===== src/rtl/video_pkg.sv =====
// rtl/video_pkg.sv - shared widths, defaults, capture states and CRC helper for video_capture
package video_pkg;

    localparam int ADDR_W        = 14;
    localparam int RGB_W         = 12;
    localparam int CNT_W         = 12;
    localparam int PH_W          = 8;
    localparam int FB_WIDTH_DEF  = 128;
    localparam int FB_HEIGHT_DEF = 96;

    typedef enum logic [1:0] {
        IDLE,
        ARMED,
        CAPTURE,
        DONE
    } cap_state_t;

    localparam logic [15:0] CRC_POLY = 16'h1021;
    localparam logic [15:0] CRC_INIT = 16'hFFFF;

    // CRC-16-CCITT over one pixel, zero-extended to 16 bits, MSB first.
    function automatic logic [15:0] crc16_word(input logic [15:0] crc, input logic [RGB_W-1:0] data);
        logic [15:0] c;
        logic [15:0] d;
        logic        fb;
        c = crc;
        d = {{(16-RGB_W){1'b0}}, data};
        for (int i = 15; i >= 0; i--) begin
            fb = c[15] ^ d[i];
            c  = {c[14:0], 1'b0};
            if (fb) c = c ^ CRC_POLY;
        end
        return c;
    endfunction

endpackage


===== src/rtl/video_sync_counter.sv =====
// rtl/video_sync_counter.sv - input register stage, sync edge detect, h/v counters and sample flag
module video_sync_counter
    import video_pkg::*;
#(
    parameter int FB_WIDTH        = FB_WIDTH_DEF,
    parameter int FB_HEIGHT       = FB_HEIGHT_DEF,
    parameter int H_START         = 144,
    parameter int V_START         = 35,
    parameter int H_DECIM         = 5,
    parameter int V_DECIM         = 5,
    parameter int SYNC_ACTIVE_LOW = 1
) (
    input  logic             clk,
    input  logic             rst,
    input  logic [RGB_W-1:0] video_rgb,
    input  logic             video_hsync,
    input  logic             video_vsync,
    output logic [RGB_W-1:0] rgb,
    output logic             h_edge,
    output logic             v_edge,
    output logic             sample
);

    localparam logic             SYNC_LVL = (SYNC_ACTIVE_LOW != 0) ? 1'b0 : 1'b1;
    localparam logic [CNT_W-1:0] H_LO     = CNT_W'(H_START);
    localparam logic [CNT_W-1:0] H_HI     = CNT_W'(H_START + FB_WIDTH * H_DECIM);
    localparam logic [CNT_W-1:0] V_LO     = CNT_W'(V_START);
    localparam logic [CNT_W-1:0] V_HI     = CNT_W'(V_START + FB_HEIGHT * V_DECIM);
    localparam logic [PH_W-1:0]  H_PH_MAX = PH_W'(H_DECIM - 1);
    localparam logic [PH_W-1:0]  V_PH_MAX = PH_W'(V_DECIM - 1);

    logic [RGB_W-1:0] rgb_q;
    logic             hs_q, vs_q, hs_prev, vs_prev;
    logic [CNT_W-1:0] hcnt_q, vcnt_q, hcnt_cur, vcnt_cur;
    logic [PH_W-1:0]  hph_q, vph_q, hph_cur, vph_cur;
    logic             h_act, v_act;

    assign rgb    = rgb_q;
    assign h_edge = (hs_q == SYNC_LVL) && (hs_prev != SYNC_LVL);
    assign v_edge = (vs_q == SYNC_LVL) && (vs_prev != SYNC_LVL);

    // Counts describe the pixel currently held in the input register.
    always_comb begin
        hcnt_cur = h_edge ? '0 : ((&hcnt_q) ? hcnt_q : hcnt_q + CNT_W'(1));
        vcnt_cur = vcnt_q;
        if (v_edge)      vcnt_cur = '0;
        else if (h_edge) vcnt_cur = (&vcnt_q) ? vcnt_q : vcnt_q + CNT_W'(1);

        if (hcnt_cur == H_LO)      hph_cur = '0;
        else if (hph_q == H_PH_MAX) hph_cur = '0;
        else                       hph_cur = hph_q + PH_W'(1);

        vph_cur = vph_q;
        if (h_edge || v_edge) begin
            if (vcnt_cur == V_LO)       vph_cur = '0;
            else if (vph_q == V_PH_MAX) vph_cur = '0;
            else                        vph_cur = vph_q + PH_W'(1);
        end

        h_act  = (hcnt_cur >= H_LO) && (hcnt_cur < H_HI);
        v_act  = (vcnt_cur >= V_LO) && (vcnt_cur < V_HI);
        sample = h_act && v_act && (hph_cur == '0) && (vph_cur == '0);
    end

    always_ff @(posedge clk or negedge rst) begin
        if (!rst) begin
            rgb_q   <= '0;
            hs_q    <= 1'b0;
            vs_q    <= 1'b0;
            hs_prev <= 1'b0;
            vs_prev <= 1'b0;
            hcnt_q  <= '0;
            vcnt_q  <= '0;
            hph_q   <= '0;
            vph_q   <= '0;
        end else begin
            rgb_q   <= video_rgb;
            hs_q    <= video_hsync;
            vs_q    <= video_vsync;
            hs_prev <= hs_q;
            vs_prev <= vs_q;
            hcnt_q  <= hcnt_cur;
            vcnt_q  <= vcnt_cur;
            hph_q   <= hph_cur;
            vph_q   <= vph_cur;
        end
    end

endmodule


===== src/rtl/video_capture.sv =====
// rtl/video_capture.sv - frame capture FSM and memory write port; VIDEO_CAPTURE_CRC_EN adds frame_crc
module video_capture
    import video_pkg::*;
#(
    parameter int FB_WIDTH        = FB_WIDTH_DEF,
    parameter int FB_HEIGHT       = FB_HEIGHT_DEF,
    parameter int H_START         = 144,
    parameter int V_START         = 35,
    parameter int H_DECIM         = 5,
    parameter int V_DECIM         = 5,
    parameter int SYNC_ACTIVE_LOW = 1
) (
    input  logic              clk,
    input  logic              rst,
    input  logic              capture_start,
    input  logic [RGB_W-1:0]  video_rgb,
    input  logic              video_hsync,
    input  logic              video_vsync,
    output logic [ADDR_W-1:0] wr_addr,
    output logic [RGB_W-1:0]  wr_data,
    output logic              wr_en,
    output logic              busy,
    output logic              frame_done,
    output logic              short_frame
`ifdef VIDEO_CAPTURE_CRC_EN
    ,
    output logic [15:0]       frame_crc
`endif
);

    localparam logic [ADDR_W-1:0] FBW_A = ADDR_W'(FB_WIDTH);
    localparam logic [ADDR_W-1:0] FBH_A = ADDR_W'(FB_HEIGHT);

    generate
        if (FB_WIDTH * FB_HEIGHT > (1 << ADDR_W)) begin : g_size_check
            $error("FB_WIDTH*FB_HEIGHT exceeds the 16K video memory");
        end
    endgenerate

    cap_state_t        state, state_d;
    logic [ADDR_W-1:0] row, row_d, col, col_d, addr_d;
    logic [RGB_W-1:0]  data_d, rgb;
    logic              row_hit, row_hit_d, short_d, we_d;
    logic              h_edge, v_edge, sample;

    video_sync_counter #(
        .FB_WIDTH       (FB_WIDTH),
        .FB_HEIGHT      (FB_HEIGHT),
        .H_START        (H_START),
        .V_START        (V_START),
        .H_DECIM        (H_DECIM),
        .V_DECIM        (V_DECIM),
        .SYNC_ACTIVE_LOW(SYNC_ACTIVE_LOW)
    ) u_sync (
        .clk        (clk),
        .rst        (rst),
        .video_rgb  (video_rgb),
        .video_hsync(video_hsync),
        .video_vsync(video_vsync),
        .rgb        (rgb),
        .h_edge     (h_edge),
        .v_edge     (v_edge),
        .sample     (sample)
    );

    assign busy       = (state == ARMED) || (state == CAPTURE);
    assign frame_done = (state == DONE);

    always_comb begin
        state_d   = state;
        row_d     = row;
        col_d     = col;
        row_hit_d = row_hit;
        short_d   = short_frame;
        we_d      = 1'b0;
        addr_d    = wr_addr;
        data_d    = wr_data;
        case (state)
            IDLE: begin
                if (capture_start) begin
                    state_d = ARMED;
                    short_d = 1'b0;
                end
            end
            ARMED: begin
                if (v_edge) begin
                    state_d   = CAPTURE;
                    row_d     = '0;
                    col_d     = '0;
                    row_hit_d = 1'b0;
                end
            end
            CAPTURE: begin
                if (v_edge) begin
                    state_d = DONE;
                    short_d = 1'b1;
                end else if (h_edge) begin
                    // A short line simply ends the row; unwritten columns stay untouched.
                    if (row_hit) begin
                        row_d     = row + ADDR_W'(1);
                        col_d     = '0;
                        row_hit_d = 1'b0;
                    end
                end else if (sample && (col < FBW_A) && (row < FBH_A)) begin
                    we_d      = 1'b1;
                    addr_d    = row * FBW_A + col;
                    data_d    = rgb;
                    col_d     = col + ADDR_W'(1);
                    row_hit_d = 1'b1;
                    if ((row == FBH_A - ADDR_W'(1)) && (col == FBW_A - ADDR_W'(1)))
                        state_d = DONE;
                end
            end
            DONE: begin
                state_d = IDLE;
            end
            default: state_d = IDLE;
        endcase
    end

    always_ff @(posedge clk or negedge rst) begin
        if (!rst) begin
            state       <= IDLE;
            row         <= '0;
            col         <= '0;
            row_hit     <= 1'b0;
            short_frame <= 1'b0;
            wr_en       <= 1'b0;
            wr_addr     <= '0;
            wr_data     <= '0;
        end else begin
            state       <= state_d;
            row         <= row_d;
            col         <= col_d;
            row_hit     <= row_hit_d;
            short_frame <= short_d;
            wr_en       <= we_d;
            wr_addr     <= addr_d;
            wr_data     <= data_d;
        end
    end

`ifdef VIDEO_CAPTURE_CRC_EN
    logic [15:0] crc;
    logic        accept;

    assign accept    = (state == IDLE) && capture_start;
    assign frame_crc = crc;

    always_ff @(posedge clk or negedge rst) begin
        if (!rst)        crc <= CRC_INIT;
        else if (accept) crc <= CRC_INIT;
        else if (we_d)   crc <= crc16_word(crc, data_d);
    end
`endif

endmodule


===== config.mk =====
export PLATFORM = asap7
export DESIGN_NAME = video_capture
export DESIGN_NICKNAME = d
export VERILOG_FILES = /design/src/rtl/video_pkg.sv /design/src/rtl/video_sync_counter.sv /design/src/rtl/video_capture.sv
export SDC_FILE = /design/constraint.sdc
export NUM_CORES = 1
export LEC_CHECK = 0
export ABC_AREA = 1
export BUFFER_PORTS_ARGS = -buffer_cell BUFx2_ASAP7_75t_R
export CORE_ASPECT_RATIO = 0.5
export CORE_MARGIN = 2
export CORE_UTILIZATION = 30
export CORNER = BC
export DETAILED_ROUTE_END_ITERATION = 10
export PLACE_DENSITY = 0.49
export SYNTH_ARGS = -nofsm -noshare
export SYNTH_HDL_FRONTEND = slang
export SYNTH_SLANG_ARGS = --single-unit

===== constraint.sdc =====
# times in ps, capacitances in fF
create_clock -name clk -period 921 [get_ports clk]
set_input_delay 276.3 -clock clk [delete_from_list [all_inputs] [get_ports clk]]
set_output_delay 276.3 -clock clk [all_outputs]
set_load 1 [all_outputs]

# Word level (Yosys, flattened, before mapping)
# Index checks and enable logic that the tools add are counted.
totals:
  input_bits: 17
  reg_bits: 115
  out_inout_bits: 30
  word_cells: 118
classes:
  n_eq_ne: 20
  order_cmp: 6
  addsub: 7
  n_mux: 39
  bitwise_logic: 4
  n_reduce_logical: 25
op_table:
  columns: ["operator", "n"]
  rows:
  - ["$mux W14", 8]
  - ["$mux W12", 5]
  - ["$pmux W14 S2", 2]
  - ["$mux W8", 5]
  - ["$add A14 B1 Y14 const B", 2]
  - ["$eq A14 B7 Y1 const B", 2]
  - ["$add A12 B1 Y12 const B", 2]
  - ["$lt A12 B10 Y1 const B", 2]
  - ["$reduce_and A12 Y1", 2]
  - ["$add A8 B1 Y8 const B", 2]
  - ["$eq A8 B3 Y1 const B", 2]
  - ["$logic_not A8 Y1", 2]
  - ["$reduce_and A5 Y1", 3]
  - ["$add A14 B14 Y14", 1]
  - ["$lt A14 B7 Y1 const B", 1]
  - ["$lt A14 B8 Y1 const B", 1]
  - ["$eq A12 B6 Y1 const B", 1]
  - ["$eq A12 B8 Y1 const B", 1]
  - ["$ge A12 B6 Y1 const B", 1]
  - ["$ge A12 B8 Y1 const B", 1]
  - ["$mux W2", 6]
  - ["$logic_and A1 B1 Y1", 10]
  - ["$mux W1", 10]
  - ["$ne A3 B1 Y1 const B", 3]
  - ["other kinds (13)", 26]

# Depth between registers and ports, before layout
logic_depth:
  depth_word: 15
  ltp_mapped: 20

# Hierarchy
# A second synthesis with hierarchy kept.
hier_totals:
  cells_unflattened: 727
  area_unflattened_um2: 101.360
by_module_without_submodules:
  columns: ["mod", "seq_area_each_um2", "n_inst", "area_each_um2", "cells_per_inst"]
  rows:
  - ["video_capture", 22.366, 1, 51.365, 373]
  - ["video_sync_counter", 21.228, 1, 49.995, 354]

# Worst setup path before layout
# OpenSTA, ideal clock, no wires.
synth_timing:
  path_kind: "register to output"
  startpoint: "reg state[1]"
  endpoint: "out busy"
  arrival_ps: 118.9
  setup_slack_ps: 525.8
  stages_incl_launch_ff: 6
  path_buffers: 0
  required_time_ps: 644.7
  cell_sequence: "DFFASRHQNx1 -> INVx1 -> NAND2x1 -> INVx1 -> NOR2x1 -> INVx1"
synth_between:
  elab_chain_cells: 2
  elab_cells_between_ends: 3
  cone_classes: "2 x eq/ne; 1 x reduce/logical"
synth_lines:
  columns: ["element", "line", "rtl"]
  rows:
  - ["from (decl)", "video_capture.sv:40", "cap_state_t state, state_d;"]
  - ["from (signal assigned)", "video_capture.sv:132", "state <= state_d;"]
  - ["$eq A2 B1 Y1 or $eq A2 B2 Y1 (tied branches)", "video_capture.sv:66", "assign busy = (state == ARMED) || (state == CAPTURE);"]
  - ["$logic_or A1 B1 Y1 (*)", "video_capture.sv:66", null]
  - ["to (decl)", "video_capture.sv:22", "output logic busy,"]
# Mark *: on every way between the ends. The rest lies on a longest branch, timed or not.

# Worst setup path after layout
layout_timing:
  startpoint: "reg state[0]"
  endpoint: "out busy"
# The elaborated chain is that of the path after synthesis.

==> key figures <==
Status
  – Status: complete, no violations

Synthesis
  – Top FF cell, synth: DFFASRHQNx1
  – Share of the synthesized area in the top cell type: 0.386
  – Synth Instances: around 800
  – Distinct cell type count after synthesis: 38
  – Sequential area share after synthesis: 0.386
  – Avg Cell Area, Syn: 0.142 µm²
  – Most common library cells after synthesis: 167 x INVx1, 115 x DFFASRHQNx1, 74 x NAND2x1
  – Asr flop ratio synth: 1.00
  – Area leader, netlist: DFFASRHQNx1
  – Yosys reg bits: 115
  – Warnings, synthesis: 1
  – Synthesized cell area: about 110 µm²
  – Most common cell in the netlist: INVx1
  – Top cells by area, synth: DFFASRHQNx1 39%, OAI21x1 6.6%, INVx1 6.5%

Worst hold path
  – Worst Hold Class: reg2reg

Cells and area
  – # fillers: roughly 1,800
  – Post-layout nets: ~990
  – Diode count: 0
  – Area delta synth->final: 15.3%
  – Fraction of layout cells with a size suffix above 1: 0.243

Clock network
  – Clk slew on worst S/H paths: between 8 and 9 ps
  – Root Buffer: BUFx8
  – Post-CTS setup buffer count: 0
  – # resized after CTS: 0
  – TritonCTS clock tree: built
  – Max H-tree Level: 4
  – Worst skew pair latency: 60 ps
  – Post-cts hold buffer count: 0
  – Clock Sinks: 115
  – Max Root-Sink Buffers: 2
  – TritonCTS Buffers: 17

Placed design
  – Post-detail-place hpwl: 1650 µm
  – GPL Wtd Cong: 0.549
  – PortBufs: 46

Timing
  – RSZ-0062 raised after global routing: no
  – Clock skew: 5.58 ps
  – WHS: 33.8 ps
  – Final Hold Vio Count: 0
  – Slew Viols, Final: 0
  – Worst slew pin tran: 181 ps
  – Final Cycle Share: 0.535
  – # setup viols final: 0
  – FMAX: just over 2 GHz
  – Relative slew margins: 0.435
  – Final min period: slightly below 500 ps
  – Setup_tns: 0 ps

Floorplan
  – Boundary pin count: between 40 and 50
  – Die height: 17.7 µm
  – Chip Width: 31.4 µm
  – Initial Util: 0.305
  – DIE AREA: 557 µm²
  – Cell Rows: 50
  – Core Area: 370 µm²

Setup path
  – Crit path cell chain: NAND2x1 > INVx1 > NOR2x1 > INVx1 > BUFx2
  – Most frequent cell on the critical path: INVx1
  – Critical path class: reg2out
  – Worst setup SP type: register
  – CP top delay family: flip-flops
  – Worst EP arrival: 217 ps
  – WP buf/inv: 3
  – Slowest-stage cell, CP: DFFASRHQNx1
  – Crit-path max FO: 5
  – Crit. End Element: output port
  – Worst path max stage delay: 56 ps
  – Crit path required time: 645 ps

Job
  – Max cap viols: 0

Global route
  – Pin count of the biggest net entering global routing: 68
  – Total Routing Usage GR: 0.0495
  – Number of global-route vias before repair: approximately 6,600
  – GR Overflow Total: 0
  – First-pass GRT wire length: 3540 µm

Detailed routing
  – Drt first pass iters: 4
  – Drt wl/cell: 2.00 µm
  – Drt initial violations: 130
  – Drt drc: 0
  – M3 WL post-DR: 1010 µm
  – M4 WL: between 100 and 150 µm
  – Number of routed nets with antenna violations: 0
  – Top layer in use: M5
  – Via density: roughly 6.3
  – WL final: 2210 µm
  – Vias: 6,944
  – M2 WL: 1010 µm

Power
  – Static Leak: roughly 0.069 µW
  – Cell Pwr Density: 4640 nW/µm²
  – VDD IR max: 2.19 mV
==> layout by cell type, fill, tap and decap left out, types with 3 or more instances in the layout <==
cell type / count
INVx1: 167
TIEHIx1: 115
BUFx3: 5
XOR2x2: 22
OA21x2: 14
OR5x1: 4
BUFx8: 3
NAND2x2: 34
DFFASRHQNx1: 115
BUFx16f: 16
AOI22x1: 4
NOR3x2: 3
BUFx2: 49
NOR3x1: 3
OAI21x1: 64
INVx3: 7
INVx2: 6
NAND3x1: 29
NOR2x1: 72
FAx1: 5
NAND2x1: 74
AO21x1: 17
AND4x1: 7
AND2x2: 26
AND5x1: 3
AOI21x1: 23
AND2x4: 5
AND3x1: 34
NAND3x2: 23
NOR2x2: 14
==> metrics by stage <==
stage,worst slack [ps],std cells,cell area (µm²),utilization,total power (µW)
finish,428,1102,130,0.352,604
CTS,424,1102,130,0.352,610
global route,420,1102,130,0.352,625
global placement,468,1070,123,0.333,310
detailed placement,461,1070,123,0.333,310
floorplan,526,909,118,-,290
==> layout make-up <==
| cell class | instances | area [µm²] | share of cell area |
|---|---|---|---|
| tie cells | 115 | 5.03 | 0.0386 |
| clock buffers | 25 | 6.42 | 0.0493 |
| clock inverters | 7 | 0.554 | 0.00426 |
| multi-input cells | 488 | 59.3 | 0.456 |
| inverters | 176 | 7.89 | 0.0606 |
| well taps | 126 | 3.67 | 0.0282 |
| repair buffers | 50 | 3.72 | 0.0286 |
| flip-flops and latches | 115 | 43.6 | 0.335 |
==> worst reg2reg max path: cells and delay by family, from the launching register on <==
kind | cells | stage delay [ps]
AOI/OAI and AO/OA | 1 | 11
xor gates and xnor gates | 1 | 24
buffers and inverters | 4 | 109
DFF | 1 | 41
and+or+nand+nor | 9 | 266
==> flip-flops by register name (all words and copies together), names as in the netlist <==
| register | flops |
|---|---|
| wr_addr | 14 |
| u_sync.hs_q | 1 |
| short_frame | 1 |
| u_sync.vs_prev | 1 |
| u_sync.hcnt_q | 12 |
| u_sync.hs_prev | 1 |
| u_sync.vs_q | 1 |
| u_sync.vcnt_q | 12 |
| row | 14 |
| wr_en | 1 |
| row_hit | 1 |
| col | 14 |
| u_sync.hph_q | 8 |
| wr_data | 12 |
| state | 2 |
| u_sync.vph_q | 8 |
| u_sync.rgb | 12 |
==> path summary, 6_finish.rpt <==
check | from | to | slack, ps | cells past startpoint
hold reg to reg | u_sync.vs_q | u_sync.vs_prev | 34 | 1
setup reg to reg | u_sync.vs_q | wr_data[3] | 454 | 15
max in group asynchronous | rst | wr_addr[0] | 557 | 2
setup / recovery | state[0] | busy | 428 | 5
min in group asynchronous | rst | u_sync.rgb[0] | 243 | 1
hold / removal | u_sync.vs_q | u_sync.vs_prev | 34 | 1
==> cell families after synthesis <==
family,count (synthesis),synth area share
and+or+nand+nor,333,0.356
adders and majority gates,5,0.00904
xor gates and xnor gates,23,0.0327
other,1,0.000387
buffers and inverters,191,0.0882
DFF,115,0.386
AOI/OAI and AO/OA,127,0.128
==> layer usage <==
metal | global-route usage | vias up
M6 | 0 | 0
M7 | 0 | -
M2 | 0.121 | 4023
M4 | 0.0193 | 56
M5 | 0.0110 | 0
M1 | - | 2653
M3 | 0.0909 | 212
==> power breakdown <==
part / switching [µW] / leakage [µW] / internal (µW)
Clock: 98.4 / 0.00670 / 199
Combinational: 110 / 0.0505 / 47.3
Sequential: 13.0 / 0.0120 / 137
No activity file was read; power rests on OpenSTA's default activity.
